==> src/rtl/alarm_pkg.sv <==
// alarm_pkg: shared state encodings for the alarm input conditioner and the downstream alarm FSM.
//   Qualifier states: IDLE, WINDOW, TRIPPED.
//   Alarm FSM states: ALM_DISARMED, ALM_ARMED, ALM_PENDING, ALM_ALARM.
package alarm_pkg;
  typedef enum logic [1:0] {
    IDLE    = 2'b00,
    WINDOW  = 2'b01,
    TRIPPED = 2'b10
  } qual_state_t;
  localparam logic [1:0] ALM_DISARMED = 2'b00;
  localparam logic [1:0] ALM_ARMED    = 2'b01;
  localparam logic [1:0] ALM_PENDING  = 2'b10;
  localparam logic [1:0] ALM_ALARM    = 2'b11;
endpackage

==> src/rtl/debounce_cell.sv <==
// debounce_cell: two-flop synchroniser followed by a consecutive-cycle debouncer.
//   clk, rst_n : clock, async active-low reset
//   i_ena      : when low the counter and stable value hold (synchroniser keeps running)
//   i_raw      : asynchronous raw input
//   o_stable   : debounced level
module debounce_cell #(
  parameter int DEBOUNCE_CYCLES = 4
) (
  input  logic clk,
  input  logic rst_n,
  input  logic i_ena,
  input  logic i_raw,
  output logic o_stable
);
  localparam logic [7:0] CNT_LAST = 8'(DEBOUNCE_CYCLES - 1);
  logic [1:0] r_sync;
  logic [7:0] r_cnt;
  logic       r_stable;
  always_ff @(posedge clk or negedge rst_n) begin
    if (!rst_n) begin
      r_sync   <= '0;
      r_cnt    <= '0;
      r_stable <= 1'b0;
    end else begin
      r_sync <= {r_sync[0], i_raw};
      if (i_ena) begin
        if (r_sync[1] == r_stable) r_cnt <= '0;
        else if (r_cnt == CNT_LAST) begin
          r_stable <= r_sync[1];
          r_cnt    <= '0;
        end else r_cnt <= r_cnt + 8'd1;
      end
    end
  end
  assign o_stable = r_stable;
endmodule

==> src/rtl/alarm_input_conditioner.sv <==
// alarm_input_conditioner: debounces arm/sensor/confirm inputs and qualifies sensor hits into a sticky trip.
//   clk, rst_n     : clock, async active-low reset
//   ena            : clock enable for debounce, qualifier and outputs
//   arm_raw, sensor_raw, confirm_raw : asynchronous raw board inputs
//   clear_i        : returns the qualifier to IDLE and drops trip_o
//   arm_o          : debounced arm level
//   trip_o         : sticky qualified trip
//   confirm_o      : debounced confirm gated by trip_o, registered
//   hit_count      : hits counted in the current window
//   window_active  : qualifier is in WINDOW
module alarm_input_conditioner
  import alarm_pkg::*;
#(
  parameter int DEBOUNCE_CYCLES = 4,
  parameter int WINDOW_CYCLES   = 16,
  parameter int TRIP_HITS       = 2
) (
  input  logic       clk,
  input  logic       rst_n,
  input  logic       ena,
  input  logic       arm_raw,
  input  logic       sensor_raw,
  input  logic       confirm_raw,
  input  logic       clear_i,
  output logic       arm_o,
  output logic       trip_o,
  output logic       confirm_o,
  output logic [3:0] hit_count,
  output logic       window_active
);
  logic        w_arm, w_sensor, w_confirm, w_hit;
  logic [3:0]  w_count_inc, w_count_nx;
  logic [15:0] w_timer_nx;
  qual_state_t w_state_nx, r_state;
  logic [15:0] r_timer;
  logic [3:0]  r_hit_count;
  logic        r_sensor_prev, r_confirm;
  debounce_cell #(.DEBOUNCE_CYCLES(DEBOUNCE_CYCLES)) u_arm (
    .clk(clk), .rst_n(rst_n), .i_ena(ena), .i_raw(arm_raw), .o_stable(w_arm)
  );
  debounce_cell #(.DEBOUNCE_CYCLES(DEBOUNCE_CYCLES)) u_sensor (
    .clk(clk), .rst_n(rst_n), .i_ena(ena), .i_raw(sensor_raw), .o_stable(w_sensor)
  );
  debounce_cell #(.DEBOUNCE_CYCLES(DEBOUNCE_CYCLES)) u_confirm (
    .clk(clk), .rst_n(rst_n), .i_ena(ena), .i_raw(confirm_raw), .o_stable(w_confirm)
  );
  // The edge register holds with ena, so a pending hit survives an ena=0 gap.
  assign w_hit       = w_sensor & ~r_sensor_prev;
  assign w_count_inc = (r_hit_count == 4'hF) ? 4'hF : r_hit_count + 4'd1;
  always_comb begin
    w_state_nx = r_state;
    w_timer_nx = r_timer;
    w_count_nx = r_hit_count;
    if (clear_i) begin
      w_state_nx = IDLE;
      w_timer_nx = '0;
      w_count_nx = '0;
    end else begin
      case (r_state)
        IDLE: begin
          if (w_hit) begin
            if (TRIP_HITS == 1) w_state_nx = TRIPPED;
            else begin
              w_state_nx = WINDOW;
              w_count_nx = 4'd1;
              w_timer_nx = '0;
            end
          end
        end
        WINDOW: begin
          w_timer_nx = r_timer + 16'd1;
          if (w_hit) w_count_nx = w_count_inc;
          // Trip wins over expiry when the last window cycle carries a hit.
          if (w_hit && w_count_inc == 4'(TRIP_HITS)) w_state_nx = TRIPPED;
          else if (r_timer == 16'(WINDOW_CYCLES - 1)) begin
            w_state_nx = IDLE;
            w_count_nx = '0;
          end
        end
        TRIPPED: ;
        default: w_state_nx = IDLE;
      endcase
    end
  end
  always_ff @(posedge clk or negedge rst_n) begin
    if (!rst_n) begin
      r_state       <= IDLE;
      r_timer       <= '0;
      r_hit_count   <= '0;
      r_sensor_prev <= 1'b0;
      r_confirm     <= 1'b0;
    end else if (ena) begin
      r_state       <= w_state_nx;
      r_timer       <= w_timer_nx;
      r_hit_count   <= w_count_nx;
      r_sensor_prev <= w_sensor;
      r_confirm     <= w_confirm & trip_o;
    end
  end
  assign arm_o         = w_arm;
  assign trip_o        = (r_state == TRIPPED);
  assign window_active = (r_state == WINDOW);
  assign confirm_o     = r_confirm;
  assign hit_count     = r_hit_count;
endmodule

==> config.mk <==
export PLATFORM = ihp-sg13g2
export DESIGN_NAME = alarm_input_conditioner
export DESIGN_NICKNAME = d
export VERILOG_FILES = /design/src/rtl/alarm_pkg.sv /design/src/rtl/debounce_cell.sv /design/src/rtl/alarm_input_conditioner.sv
export SDC_FILE = /design/constraint.sdc
export NUM_CORES = 1
export LEC_CHECK = 0
export BUFFER_PORTS_ARGS = -buffer_cell sg13g2_buf_2
export CORE_MARGIN = 20
export CORE_UTILIZATION = 45
export DETAILED_ROUTE_END_ITERATION = 10
export PLACE_DENSITY = 0.59
export SLEW_MARGIN = 20
export SYNTH_ARGS = -nofsm -noshare
export SYNTH_HDL_FRONTEND = slang
export SYNTH_SLANG_ARGS = --single-unit
==> constraint.sdc <==
create_clock -name clk -period 3.25 [get_ports clk]
set_input_delay 0.325 -clock clk [delete_from_list [all_inputs] [get_ports clk]]
set_output_delay 0.325 -clock clk [all_outputs]
set_load 0.01 [all_outputs]
# Word-level counts from Yosys, hierarchy flattened
# Index checks and enable logic that the tools add are counted.
op_classes:
  n_addsub: 5
  eq_ne: 14
  n_mux: 21
  bitwise_logic: 6
  reduce_logical: 8
ops:
  columns: ["operator", "count"]
  rows:
  - ["two-way mux 8 bit", 6]
  - ["two-way mux 16 bit", 2]
  - ["case mux 16 bit (2 select lines)", 1]
  - ["adder 8 x 1 -> 8 bit (second input constant)", 3]
  - ["== test 8 x 2 -> 1 bit (second input constant)", 3]
  - ["two-way mux 4 bit", 6]
  - ["adder 16 x 1 -> 16 bit (second input constant)", 1]
  - ["== test 16 x 4 -> 1 bit (second input constant)", 1]
  - ["AND reduction 3 bit", 4]
  - ["two-way mux 2 bit", 4]
  - ["case mux 4 bit (2 select lines)", 1]
  - ["case mux 2 bit (3 select lines)", 1]
  - ["adder 4 x 1 -> 4 bit (second input constant)", 1]
  - ["== test 4 x 2 -> 1 bit (second input constant)", 1]
  - ["== test 4 bit (second input constant)", 1]
  - ["inequality test 4 x 2 -> 1 bit (second input constant)", 1]
  - ["inverter 1 bit", 4]
  - ["AND reduction 4 bit", 1]
  - ["== test 1 bit", 3]
  - ["inequality test 3 bit (second input constant)", 1]
  - ["nonzero test 3 bit", 1]
  - ["bitwise AND 1 bit", 2]
  - ["== test 2 x 1 -> 1 bit (second input constant)", 1]
  - ["== test 2 bit (second input constant)", 1]
  - ["3 further kinds", 3]
totals:
  reg_bits: 57
  in_bits: 7
  output_inout_bits: 8
  elab_cells: 68

# Logic depth before layout (Yosys ltp)
# Gate-level depths: netlist (run 1).
logic_depth:
  word_depth: 7
  ltp_mapped: 7
  depth_no_buf: 5

# Cells and area by module
# Synthesis (run 1) repeated with hierarchy kept, for this count alone.
unflattened:
  hier_cells: 337
  hier_area_um2: 5619.1
modules_own_cells:
  columns: ["module", "n_inst", "cells_each", "area_each_um2", "seq_area_each_um2"]
  rows:
  - ["debounce_cell", 3, 56, 999.7, 538.9]
  - ["alarm_input_conditioner", 1, 169, 2619.9, 1175.7]

# Least setup slack after synthesis (run 1)
# Ideal clock, no wire load.
synth_timing:
  path_type: "input to register"
  startpoint: "in ena"
  endpoint: "reg r_timer[11]"
  setup_time_ns: 0.118
  arrival_ns: 1.067
  required_ns: 3.132
  setup_slack_ns: 2.065
  stages: 7
  n_path_buf: 3
  path_cell_list: "buf_2 -> inv_1 -> a221oi_1 -> buf_1 -> buf_2 -> nand4_1 -> mux2_1"
synth_between:
  elab_chain_len: 1
synth_lines:
  columns: ["item", "line", "text"]
  rows:
  - ["from (decl)", "alarm_input_conditioner.sv:20", "input logic ena,"]
  - ["AND reduction 3 bit (no line)", null, null]
  - ["to (signal assigned)", "alarm_input_conditioner.sv:94", "r_timer <= w_timer_nx;"]
  - ["to (decl)", "alarm_input_conditioner.sv:35", "logic [15:0] r_timer;"]
# Every way passes these cells.
# A chain may end at the register's enable or synchronous reset.

# Final worst setup path (run 1)
layout_timing:
  startpoint: "reg u_sensor.r_stable (netlist: u_sensor.o_stable)"
  endpoint: "reg r_timer[10]"
layout_between:
  elab_chain_len: 3
layout_lines:
  columns: ["item", "line", "text"]
  rows:
  - ["from (decl)", "debounce_cell.sv:18", "logic r_stable;"]
  - ["from (signal assigned)", "debounce_cell.sv:29", "r_stable <= r_sync[1];"]
  - ["bitwise AND 1 bit", "alarm_input_conditioner.sv:48", "assign w_hit = w_sensor & ~r_sensor_prev;"]
  - ["inequality test 3 bit (no line)", null, null]
  - ["AND reduction 3 bit (no line)", null, null]
# Every way passes these cells.

==> impl_results.md, run 1 <==
* Setup TNS at 0 ns
* Die H at 148.8 um
* Clock network power share at 0.298
* Largest area contributor in the netlist: dfrbpq_1
* RSZ-0062 raised after global routing: no
* DRT iter0 DRCs at 99
* Top cell by count, worst path: buf_1
* Hold Violations, Final at 0
* # nets final at 361
* # DRC at 0
* CTS Buffer Depth at 2
* Vias in the first global route at 2335
* Period minus WS final at 1.732 ns
* Worst-skew pair later-pin latency at 0.33 ns
* Hold Buf Count CTS at 0
* Max Slew Vio Count at 0
* Synth warn at 1
* Slew at the pin closest to its max-slew limit at 0.4463 ns
* Crit start category: register
* Fmax at 577.3 MHz
* Logic pwr share at 0.132
* DR vias/cell at 6.276
* Core ar. at 11480 um^2
* DP Area at 5481 um^2
* First-pass GRT wire length at 13.67 mm
* Sequential Power Share at 0.570
* Num tapcells at 0
* WP data arrival at 1.95 ns
* Via count at 2253
* CTS sink cnt at 57
* I/O Pins at 15
* Required time of the critical path at 3.46 ns
* CTS tree: done
* Min Hold Slack at 0.08068 ns
* Grt total ovfl at 0
* Area delta synth->final at 11.04%
* DPL Wire Length at 5.870 mm
* Initial cell density of the core at 0.4637
* Resized cells post-CTS at 0
* Post-synthesis net count at 323
* Setup Fix Bufs, Post-CTS at 0
* Full die area at 22130 um^2
* Initial antenna violation count at 0
* Avg Inst Size Synth at 16.85 um^2
* Antenna Nets Post-Route at 0
* Net Sw Power at 0.4127 mW
* Cells after synthesis at 316
* Tcrit/Tclk final at 0.5329
* Design area at 5911 um^2
* Switching share of power at 0.2098
* Leak at 375.2 nW
* Failing checks: fanout limit
* Post-route worst setup slack at 1.518 ns
* Number of library cell types mapped by synthesis at 29
* Max Cap Viol at 0
* Status: complete, but fails checks
* Top cells by area, synth: dfrbpq_1 52%, mux2_1 4.1%, o21ai_1 3.9%
* Synth top area share at 0.5246
* Slew margin rel. at 0.8220
* #FFs+latches synth at 57
* Max-fanout violation count at 1
* Setup crit end kind: register
* Peak VDD IR at 2.938 mV
* H-Tree Depth at 4
* # rows at 28
* GRT Overall Usage at 0.05551
* Int Pwr at 1.554 mW
* Number of port buffers at 14
* Seq/Total Area, Yosys at 0.5246
* Total Wirelength at 8.089 mm
* Crit-path cells: nand2b_1 -> a221oi_1 -> buf_1 -> buf_1 -> buf_1 -> nand3_1 -> mux2_1
* Final setup viols at 0
* Post-Place Setup Slack at 1.389 ns
* CP max-delay cell: a221oi_1
* CTS clk-pin slew, worst paths at 0.03 ns
* RD Place Congestion at 0.4678
* Crit Path Category: reg2reg
* Die W at 148.8 um
* Crit-path max cell delay at 0.40 ns
* Largest net degree at the start of global routing at 17
* Layout cell share with drive strength beyond 1 at 0.09471
* N_diodes at 0
* CP Max Fanout at 8
* Hold Crit Class: in2reg
* Final Skew at 0.004281 ns
* Synthesized area at 5323 um^2
* Drt first pass iters at 4
* Inserted Clock Buffers at 17
* PwrDens at 332.7 nW/um^2
* Root Driver: buf_4
* Wire per inst at 22.53 um
## cell usage in the layout, fill, tap and decap left out
cell / n
o21ai_1: 23
and2_1: 15
buf_4: 1
or2_2: 1
a21oi_1: 21
nor2_1: 25
a22oi_1: 6
buf_8: 16
a221oi_1: 2
xor2_1: 12
nor3_1: 8
nand3_1: 19
and4_1: 3
nand2_1: 24
buf_2: 14
nand4_1: 12
nor4_1: 8
and3_1: 5
xnor2_1: 3
or3_1: 1
nand3b_1: 3
dfrbpq_1: 57
inv_1: 24
nor3_2: 1
nor2b_1: 6
nand2b_1: 7
or2_1: 1
mux2_1: 12
a21o_1: 9
buf_1: 19
nor4_2: 1
## critical path, delay by kind of cell (launching register included)
kind / cells / cell delay [ns]
AO/OA/AOI/OAI: 1 / 0.40
multiplexers: 1 / 0.15
flip-flops: 1 / 0.24
AND/OR/NAND/NOR: 2 / 0.23
buffers and inverters: 3 / 0.60
## power by group through the flow
| stage | sequential (mW) | combinational (mW) | clock (mW) |
|---|---|---|---|
| 3_5_place_dp | 1.13 | 0.263 | 0 |
| 3_3_place_gp | 1.13 | 0.261 | 0 |
| 2_1_floorplan | 1.12 | 0.188 | 0 |
| 6_report | 1.12 | 0.260 | 0.586 |
| 4_1_cts | 1.12 | 0.263 | 0.603 |
| 5_1_grt | 1.13 | 0.293 | 0.633 |
## final timing paths
kind	endpoint	depth (start not counted)	from	slack (ns)
setup reg to reg	r_timer[10]	7	u_sensor.o_stable	1.52
max in group asynchronous	u_sensor.r_cnt[0]	4	rst_n	2.28
hold / removal	u_arm.r_sync[0]	1	arm_raw	0.08
setup / recovery	r_timer[10]	7	u_sensor.o_stable	1.52
min in group asynchronous	r_timer[11]	1	rst_n	0.23
hold reg to reg	u_arm.r_sync[1]	0	u_arm.r_sync[0]	0.19
## per-layer routing
layer	vias to the layer above	track usage	wire length, um
Metal1	1233	-	-
Metal2	997	0.1396	4500
Metal3	23	0.08859	3505
Metal4	0	0	84
Metal5	-	0	0
## Yosys cell counts (all sizes together)
| master | count |
|---|---|
| a21o | 9 |
| a21oi | 21 |
| a221oi | 2 |
| a22oi | 6 |
| and2 | 15 |
| and3 | 5 |
| and4 | 3 |
| buf | 14 |
| dfrbpq | 57 |
| inv | 17 |
| mux2 | 12 |
| nand2 | 24 |
| nand2b | 7 |
| nand3 | 19 |
| nand3b | 3 |
| nand4 | 12 |
| nor2 | 25 |
| nor2b | 6 |
| nor3 | 9 |
| nor4 | 9 |
| o21ai | 23 |
| or2 | 2 |
| or3 | 1 |
| xnor2 | 3 |
| xor2 | 12 |
## kinds of logic (layout without fill, tap and decap cells)
| group | Yosys count | in the layout | share of synthesized area |
|---|---|---|---|
| and+or+nand+nor | 140 | 140 | 0.2420 |
| DFF | 57 | 57 | 0.5246 |
| xor gates and xnor gates | 15 | 15 | 0.04090 |
| AOI/OAI and AO/OA | 61 | 61 | 0.1141 |
| muxes | 12 | 12 | 0.04090 |
| buffers and inverters | 31 | 74 | 0.03749 |
## area by class of cell
type	count	area (um^2)
Clock buffer	17	391.9
Multi-Input combinational cell	228	2332
Inverter	17	92.53
Clock inverter	7	38.10
Sequential cell	57	2792
Fill cell	668	5570
Timing Repair Buffer	33	264.9
## registers in the layout, indices dropped and copies added (netlist names)
signal,cells
r_timer,16
u_arm.r_cnt,8
u_confirm.r_cnt,8
u_sensor.r_cnt,8
hit_count,4
r_state,2
u_arm.r_sync,2
u_confirm.r_sync,2
u_sensor.r_sync,2
confirm_o,1
r_sensor_prev,1
u_arm.o_stable,1
u_confirm.o_stable,1
u_sensor.o_stable,1
## per-stage QoR
stage / std cells / utilization / power, mW
2_1_floorplan: 316 / - / 1.307
3_3_place_gp: 335 / 0.4774 / 1.391
3_5_place_dp: 335 / 0.4774 / 1.394
4_1_cts: 359 / 0.5149 / 1.989
5_1_grt: 359 / 0.5149 / 2.057
6_report: 359 / 0.5149 / 1.967
Note: power is estimated with default switching activity, not from simulation.
==> run 2: changes to the inputs <==
clock period = 1.8 ns   (was 3.25 ns; I/O delays follow)
==> run 2 against run 1 <==
Compared with the run above: the flow still finishes with violations (fanout limit); first-iteration DRC count up 10%; critical path depth down 3; routed wire length up 3.2%; flip-flop and latch count unchanged; maximum frequency up 32%; worst setup slack worse by 1.0 ns; sequential power up 80%.
==> impl_results.md, run 2 (synthesis gave the netlist of run 1 again) <==
* Via count at 2321 (was 2253)
* Failing checks: fanout limit (unchanged)
* Initial antenna violation count at 0 (unchanged)
* CP max-delay cell: nand4_1 (was a221oi_1)
* Metal3 usage at 0.08376 (was 0.08859)
* CTS sink cnt at 57 (unchanged)
* Peak VDD IR at 6.817 mV (was 2.938 mV)
* Total Wirelength at 8.350 mm (was 8.089 mm)
* Leak at 376.2 nW (was 375.2 nW)
* Drt first pass iters at 4 (unchanged)
* Max Slew Vio Count at 0 (unchanged)
* DPL Wire Length at 6.108 mm (was 5.870 mm)
* Setup crit end kind: register (unchanged)
* Die H at 148.8 um (unchanged)
* Placed Instances at 339 (was 335)
* Design area at 5993 um^2 (was 5911 um^2)
* CP Max Fanout at 6 (was 8)
* Crit-path cells: nand4_1 -> nor4_2 -> nand4_1 -> mux2_1 (was nand2b_1 -> a221oi_1 -> buf_1 -> buf_1 -> buf_1 -> nand3_1 -> mux2_1)
* GRT Overall Usage at 0.05639 (was 0.05551)
* Inserted Clock Buffers at 17 (unchanged)
* Vias in the first global route at 2386 (was 2335)
* Slew margin rel. at 0.8497 (was 0.8220)
* # rows at 28 (unchanged)
* Final std cells w/o fill at 366 (was 359)
* CTS clk-pin slew, worst paths at 0.03 ns (about the same)
* DRT iter0 DRCs at 109 (was 99)
* RSZ-0062 raised after global routing: no (unchanged)
* DR vias/cell at 6.342 (was 6.276)
* Slew at the pin closest to its max-slew limit at 0.3770 ns (was 0.4463 ns)
* Reg area at 2792 um^2 (unchanged)
* Top Family by Delay on Critical Path: simple AND/OR/NAND/NOR gates (was buffers and inverters)
* DP Area at 5514 um^2 (was 5481 um^2)
* Period minus WS final at 1.312 ns (was 1.732 ns)
* First-pass GRT wire length at 14.06 mm (was 13.67 mm)
* Fill count at 636 (was 668)
* WP data arrival at 1.53 ns (was 1.95 ns)
* Status: complete, but fails checks (unchanged)
* Required time of the critical path at 2.02 ns (was 3.46 ns)
* Grt total ovfl at 0 (unchanged)
* Largest net degree at the start of global routing at 17 (unchanged)
* Most frequent cells in the layout: 57 x dfrbpq_1, 25 x nor2_1, 24 x inv_1, 24 x nand2_1, 23 x o21ai_1 (unchanged)
* R2r endpoint: r_timer[15] (was r_timer[10])
* Multi-input gate area at 2332 um^2 (unchanged)
* Top reg by flops: r_timer (unchanged)
* Worst reg2reg setup slack at 0.49 ns (was 1.52 ns)
* CTS Buffer Depth at 2 (unchanged)
* Hold Crit Class: in2async (was in2reg)
* Setup Fix Bufs, Post-CTS at 0 (unchanged)
* Antenna Nets Post-Route at 0 (unchanged)
* Area delta synth->final at 12.58% (was 11.04%)
* Max-fanout violation count at 1 (unchanged)
* Root Driver: buf_4 (unchanged)
* Full die area at 22130 um^2 (unchanged)
* Hold Violations, Final at 0 (unchanged)
* N_diodes at 0 (unchanged)
* Crit path buf inv count at 0 (was 3)
* Fmax at 762.2 MHz (was 577.3 MHz)
* Die W at 148.8 um (unchanged)
* H-Tree Depth at 4 (unchanged)
* Initial cell density of the core at 0.4637 (unchanged)
* Num tapcells at 0 (unchanged)
* Instance count on the critical path at 4 (was 7)
* Metal2 Usage GRT at 0.1500 (was 0.1396)
* Commonest non-fill, non-tap cell in the layout: dfrbpq_1 (unchanged)
* Largest register FFs at 16 (unchanged)
* CTS tree: done (unchanged)
* Final Util at 0.5220 (was 0.5149)
* Max Cap Viol at 0 (unchanged)
* GR peak layer: Metal2 (unchanged)
* Core ar. at 11480 um^2 (unchanged)
* Crit-path max cell delay at 0.36 ns (was 0.40 ns)
* Reg2Reg Depth at 4 (was 7)
* I/O Pins at 15 (unchanged)
* Final Skew at 0.004019 ns (was 0.004281 ns)
* Final setup viols at 0 (unchanged)
* PwrDens at 595.7 nW/um^2 (was 332.7 nW/um^2)
* Post-Place Setup Slack at 0.4722 ns (was 1.389 ns)
* Top cell by count, worst path: nand4_1 (was buf_1)
* Worst r2r src: r_timer[0] (was u_sensor.o_stable)
* Wire per inst at 22.81 um (was 22.53 um)
* Setup TNS at 0 ns (unchanged)
* RD Place Congestion at 0.4688 (was 0.4678)
* Worst-skew pair later-pin latency at 0.33 ns (about the same)
* Layout cell share with drive strength beyond 1 at 0.09836 (was 0.09471)
* # nets final at 368 (was 361)
* Number of port buffers at 14 (unchanged)
* Tcrit/Tclk final at 0.7289 (was 0.5329)
* # DRC at 0 (unchanged)
* GR Util Metal4 at 0 (unchanged)
* Post-route worst setup slack at 0.4880 ns (was 1.518 ns)
* Crit Path Category: reg2reg (unchanged)
* Crit start category: register (unchanged)
==> run 2: report_power, final <==
| group | internal [mW] | switching [mW] | total, mW |
|---|---|---|---|
| Clock | 0.680 | 0.377 | 1.06 |
| Sequential | 1.92 | 0.106 | 2.02 |
| Combinational | 0.216 | 0.272 | 0.488 |
==> run 2: what timing repair did <==
action | CTS | global route
hold buffers | 3 | 0
gates resized for setup | 0 | 0
hold endpoints to repair | 3 | 0
==> run 2: worst reg2reg max path, stage delays in order, from the launching register on <==
cell and delay [ns]:
dfrbpq_1 0.23, nand4_1 0.36, nor4_2 0.27, nand4_1 0.18, mux2_1 0.16
==> run 2: routing by layer <==
layer   vias up  routed length, um
Metal5        -                  3
Metal4        2                 77
Metal3       27               3484
Metal2     1044               4784
Metal1     1248                  -
==> run 2: area by class of cell <==
class,instances,share of cell area
multi-input combinational,228,0.3890
clock buffer,17,0.06540
timing repair buffer,40,0.05783
sequential,57,0.4659
inverter,17,0.01544
clock inverter,7,0.006358
==> run 2: how the worst max path moves through the flow <==
stage | from | to | slack, ns
after floorplan | r_timer[0] | r_timer[15] | 0.66
after CTS | r_timer[2] | r_timer[15] | 0.48
after detailed placement | clear_i | r_timer[11] | 0.47
final | r_timer[0] | r_timer[15] | 0.49
after global placement | r_timer[2] | r_timer[15] | 0.50
after global routing | u_sensor.o_stable | r_timer[11] | 0.35
==> run 2: stage by stage <==
| step | power (mW) | hold WS, ns |
|---|---|---|
| after floorplan | 2.360 | 0.1836 |
| after global placement | 2.523 | 0.1842 |
| after detailed placement | 2.525 | 0.1842 |
| after CTS | 3.593 | 0.07990 |
| after global routing | 3.718 | 0.07054 |
| final | 3.570 | 0.07644 |
==> run 3: changes to the inputs <==
ABC_AREA = 1   (was default)
PLACE_DENSITY = 0.62   (was 0.59)
clock period = 1.1 ns   (was 1.8 ns; I/O delays follow)
==> run 3 against run 2 <==
Compared with the run above: the run ends with fanout limit, setup timing unresolved; critical path depth grew 7; clock power up 62%; via count rose by 1.7%; clock skew grew 0.0026 ns; synthesized cell count rose by 0.32%; non-clock buffer count grew 73; final cell count grew 23%; register-to-register slack lost 0.61 ns; routed wire length shrank 1.5%; utilization grew 9.3 points; global-route usage down 0.22 points; critical endpoint is now r_timer[3]; largest power group unchanged.
==> impl_results.md, run 3 <==
* Slew margin rel. at 0.8798 (was 0.8497)
* Top reg by flops: r_timer (unchanged)
* Main combinational cell family by area after synthesis: simple AND/OR/NAND/NOR gates (unchanged)
* Die H at 145.2 um (was 148.8 um)
* WP data arrival at 1.42 ns (was 1.53 ns)
* Layout cell share with drive strength beyond 1 at 0.2561 (was 0.09836)
* Root Driver: buf_4 (unchanged)
* Die W at 145.2 um (was 148.8 um)
* Core ar. at 10680 um^2 (was 11480 um^2)
* Commonest non-fill, non-tap cell in the layout: buf_1 (was dfrbpq_1)
* Crit Path Category: reg2reg (unchanged)
* Hold Crit Class: in2async (unchanged)
* Number of library cell types mapped by synthesis at 30 (was 29)
* DP Area at 5558 um^2 (was 5514 um^2)
* Avg Inst Size Synth at 15.72 um^2 (was 16.85 um^2)
* Period minus WS final at 1.220 ns (was 1.312 ns)
* Multiplexer share of the synthesized area at 0.01092 (was 0.04090)
* Total Wirelength at 8.223 mm (was 8.350 mm)
* Top cells by area, synth: dfrbpq_1 56%, nor2_1 6.8%, nor3_1 6.6% (was dfrbpq_1 52%, mux2_1 4.1%, o21ai_1 3.9%)
* XOR/XNOR Fraction of Synth Area at 0.01165 (was 0.04090)
* Largest register FFs at 16 (unchanged)
* Simple-gate share of the synthesized area at 0.2865 (was 0.2420)
* Fmax at 819.6 MHz (was 762.2 MHz)
* Wire per inst at 18.31 um (was 22.81 um)
* CP max-delay cell: dfrbpq_1 (was nand4_1)
* Max-fanout violation count at 1 (unchanged)
* Final std cells w/o fill at 449 (was 366)
* Leak at 294.1 nW (was 376.2 nW)
* CTS tree: done (unchanged)
* Via count at 2360 (was 2321)
* Synth warn at 1 (unchanged)
* Post-route worst setup slack at -0.1202 ns (was 0.4880 ns)
* Compound-Gate Fraction of Synth Area at 0.06224 (was 0.1141)
* PwrDens at 993.3 nW/um^2 (was 595.7 nW/um^2)
* H-Tree Depth at 4 (unchanged)
* Status: complete, but fails checks (unchanged)
* Hold Violations, Final at 0 (unchanged)
* # rows at 27 (was 28)
* Num tapcells at 0 (unchanged)
* Top FF cell, synth: dfrbpq_1 (unchanged)
* RSZ-0062 raised after global routing: yes (was no)
* Seq/Total Area, Yosys at 0.5603 (was 0.5246)
* #FFs+latches synth at 57 (unchanged)
* DR vias/cell at 5.256 (was 6.342)
* RD Place Congestion at 0.4833 (was 0.4688)
* Post-synthesis net count at 324 (was 323)
* Most frequent cells after synthesis: 57 x dfrbpq_1, 48 x inv_1, 47 x nor2_1 (was 57 x dfrbpq_1, 25 x nor2_1, 24 x nand2_1)
* DPL Wire Length at 5.610 mm (was 6.108 mm)
* Worst-skew pair later-pin latency at 0.33 ns (about the same)
* I/O Pins at 15 (unchanged)
* Grt total ovfl at 0 (unchanged)
* Initial antenna violation count at 0 (unchanged)
* Placed Instances at 391 (was 339)
* GRT Overall Usage at 0.05414 (was 0.05639)
* Crit-path cells: inv_2 -> nand2_2 -> buf_8 -> a21oi_2 -> o21ai_1 -> buf_2 -> buf_1 -> nor2_2 -> and2_1 -> nor2_2 -> nor3_2 (was nand4_1 -> nor4_2 -> nand4_1 -> mux2_1)
* Drt first pass iters at 4 (unchanged)
* Inserted Clock Buffers at 17 (unchanged)
* Total Power at 6.521 mW (was 3.570 mW)
* Area delta synth->final at 31.71% (was 12.58%)
* Full die area at 21090 um^2 (was 22130 um^2)
* CTS Buffer Depth at 2 (unchanged)
* Count leader, synth: dfrbpq_1 (unchanged)
* Worst reg2reg setup slack at -0.12 ns (was 0.49 ns)
* Max Slew Vio Count at 0 (unchanged)
* # nets final at 451 (was 368)
* Most frequent cells in the layout: 78 x buf_1, 51 x dfrbpq_1, 49 x inv_1 (was 57 x dfrbpq_1, 25 x nor2_1, 24 x inv_1, 24 x nand2_1, 23 x o21ai_1)
* Top cell by count, worst path: nor2_2 (was nand4_1)
* Crit-path max cell delay at 0.17 ns (was 0.36 ns)
* Cells after synthesis at 317 (was 316)
* Antenna Nets Post-Route at 0 (unchanged)
* Failing checks: fanout limit, setup timing (was fanout limit)
* Slew at the pin closest to its max-slew limit at 0.3015 ns (was 0.3770 ns)
* Design area at 6565 um^2 (was 5993 um^2)
* Vias in the first global route at 2358 (was 2386)
* Required time of the critical path at 1.30 ns (was 2.02 ns)
* Setup TNS at -0.9923 ns (was 0 ns)
* Largest area contributor in the netlist: dfrbpq_1 (unchanged)
* Synthesized area at 4984 um^2 (was 5323 um^2)
* Setup crit end kind: register (unchanged)
* Tcrit/Tclk final at 1.109 (was 0.7289)
* Largest net degree at the start of global routing at 17 (unchanged)
* Final Util at 0.6147 (was 0.5220)
* Number of port buffers at 14 (unchanged)
* CTS sink cnt at 57 (unchanged)
* First-pass GRT wire length at 13.08 mm (was 14.06 mm)
* Synth top area share at 0.5603 (was 0.5246)
* CTS clk-pin slew, worst paths at 0.03 ns (about the same)
* Initial cell density of the core at 0.4667 (was 0.4637)
* Max Cap Viol at 0 (unchanged)
* DRT iter0 DRCs at 84 (was 109)
* Peak VDD IR at 15.23 mV (was 6.817 mV)
* Final setup viols at 18 (was 0)
* N_diodes at 0 (unchanged)
* CP Max Fanout at 6 (unchanged)
* Final Skew at 0.006620 ns (was 0.004019 ns)
* # DRC at 0 (unchanged)
* Crit start category: register (unchanged)
[run 3: power breakdown]
| group | switching, mW | internal (mW) |
|---|---|---|
| Combinational | 0.671 | 0.667 |
| Sequential | 0.159 | 3.30 |
| Clock | 0.609 | 1.11 |
| Total | 1.44 | 5.08 |
[run 3: cells by family after synthesis]
logic type | after synthesis
buf+inv | 56
flops | 57
xor+xnor | 4
simple gates | 165
mux | 3
compound gates | 32
[run 3: timing repair]
item                                   CTS  global route
endpoints found under the hold margin    3             0
pin swaps                                9            18
setup buffers                           18            17
resized for setup                       10            56
hold buffers                             3             0
setup endpoints to repair               17            28
[run 3: cell type report]
cell class	instances	area [um^2]
fillers	584	4115
flip-flops and latches	57	2803
multi-input cells	204	2014
repair buffers	113	1012
clock buffers	17	391.9
inverters	51	304.8
clock inverters	7	38.10
[run 3: path summary, 6_finish.rpt]
path / depth (start not counted) / startpoint / endpoint
setup reg to reg: 11 / r_sensor_prev / r_timer[3]
max in group asynchronous: 3 / rst_n / r_timer[12]
hold / removal: 1 / rst_n / u_arm.r_cnt[5]
min in group clk: 4 / ena / u_confirm.r_cnt[1]
hold reg to reg: 0 / u_sensor.r_sync[0] / u_sensor.r_sync[1]
setup / recovery: 11 / r_sensor_prev / r_timer[3]
[run 3: metrics by stage]
step / hold slack (ns) / worst slack, ns
6_report: 0.02464 / -0.1202
5_1_grt: 0.01691 / -0.2424
4_1_cts: 0.02339 / -0.09021
3_5_place_dp: 0.1868 / -0.09767
3_3_place_gp: 0.1842 / -0.06113
2_1_floorplan: 0.1422 / 0.001248
[run 3: worst max-delay path, delay by kind of cell, from the launching register on]
kind	cells	cell delay (ns)
buf+inv	4	0.35
flops	1	0.17
compound gates	2	0.16
simple gates	5	0.41
[run 3: routing by layer]
metal | routed length (um) | vias up | GRT usage
Metal4 | 154 | 0 | 0
Metal5 | 0 | - | 0
Metal1 | - | 1344 | -
Metal2 | 5015 | 981 | 0.1478
Metal3 | 3053 | 35 | 0.07751
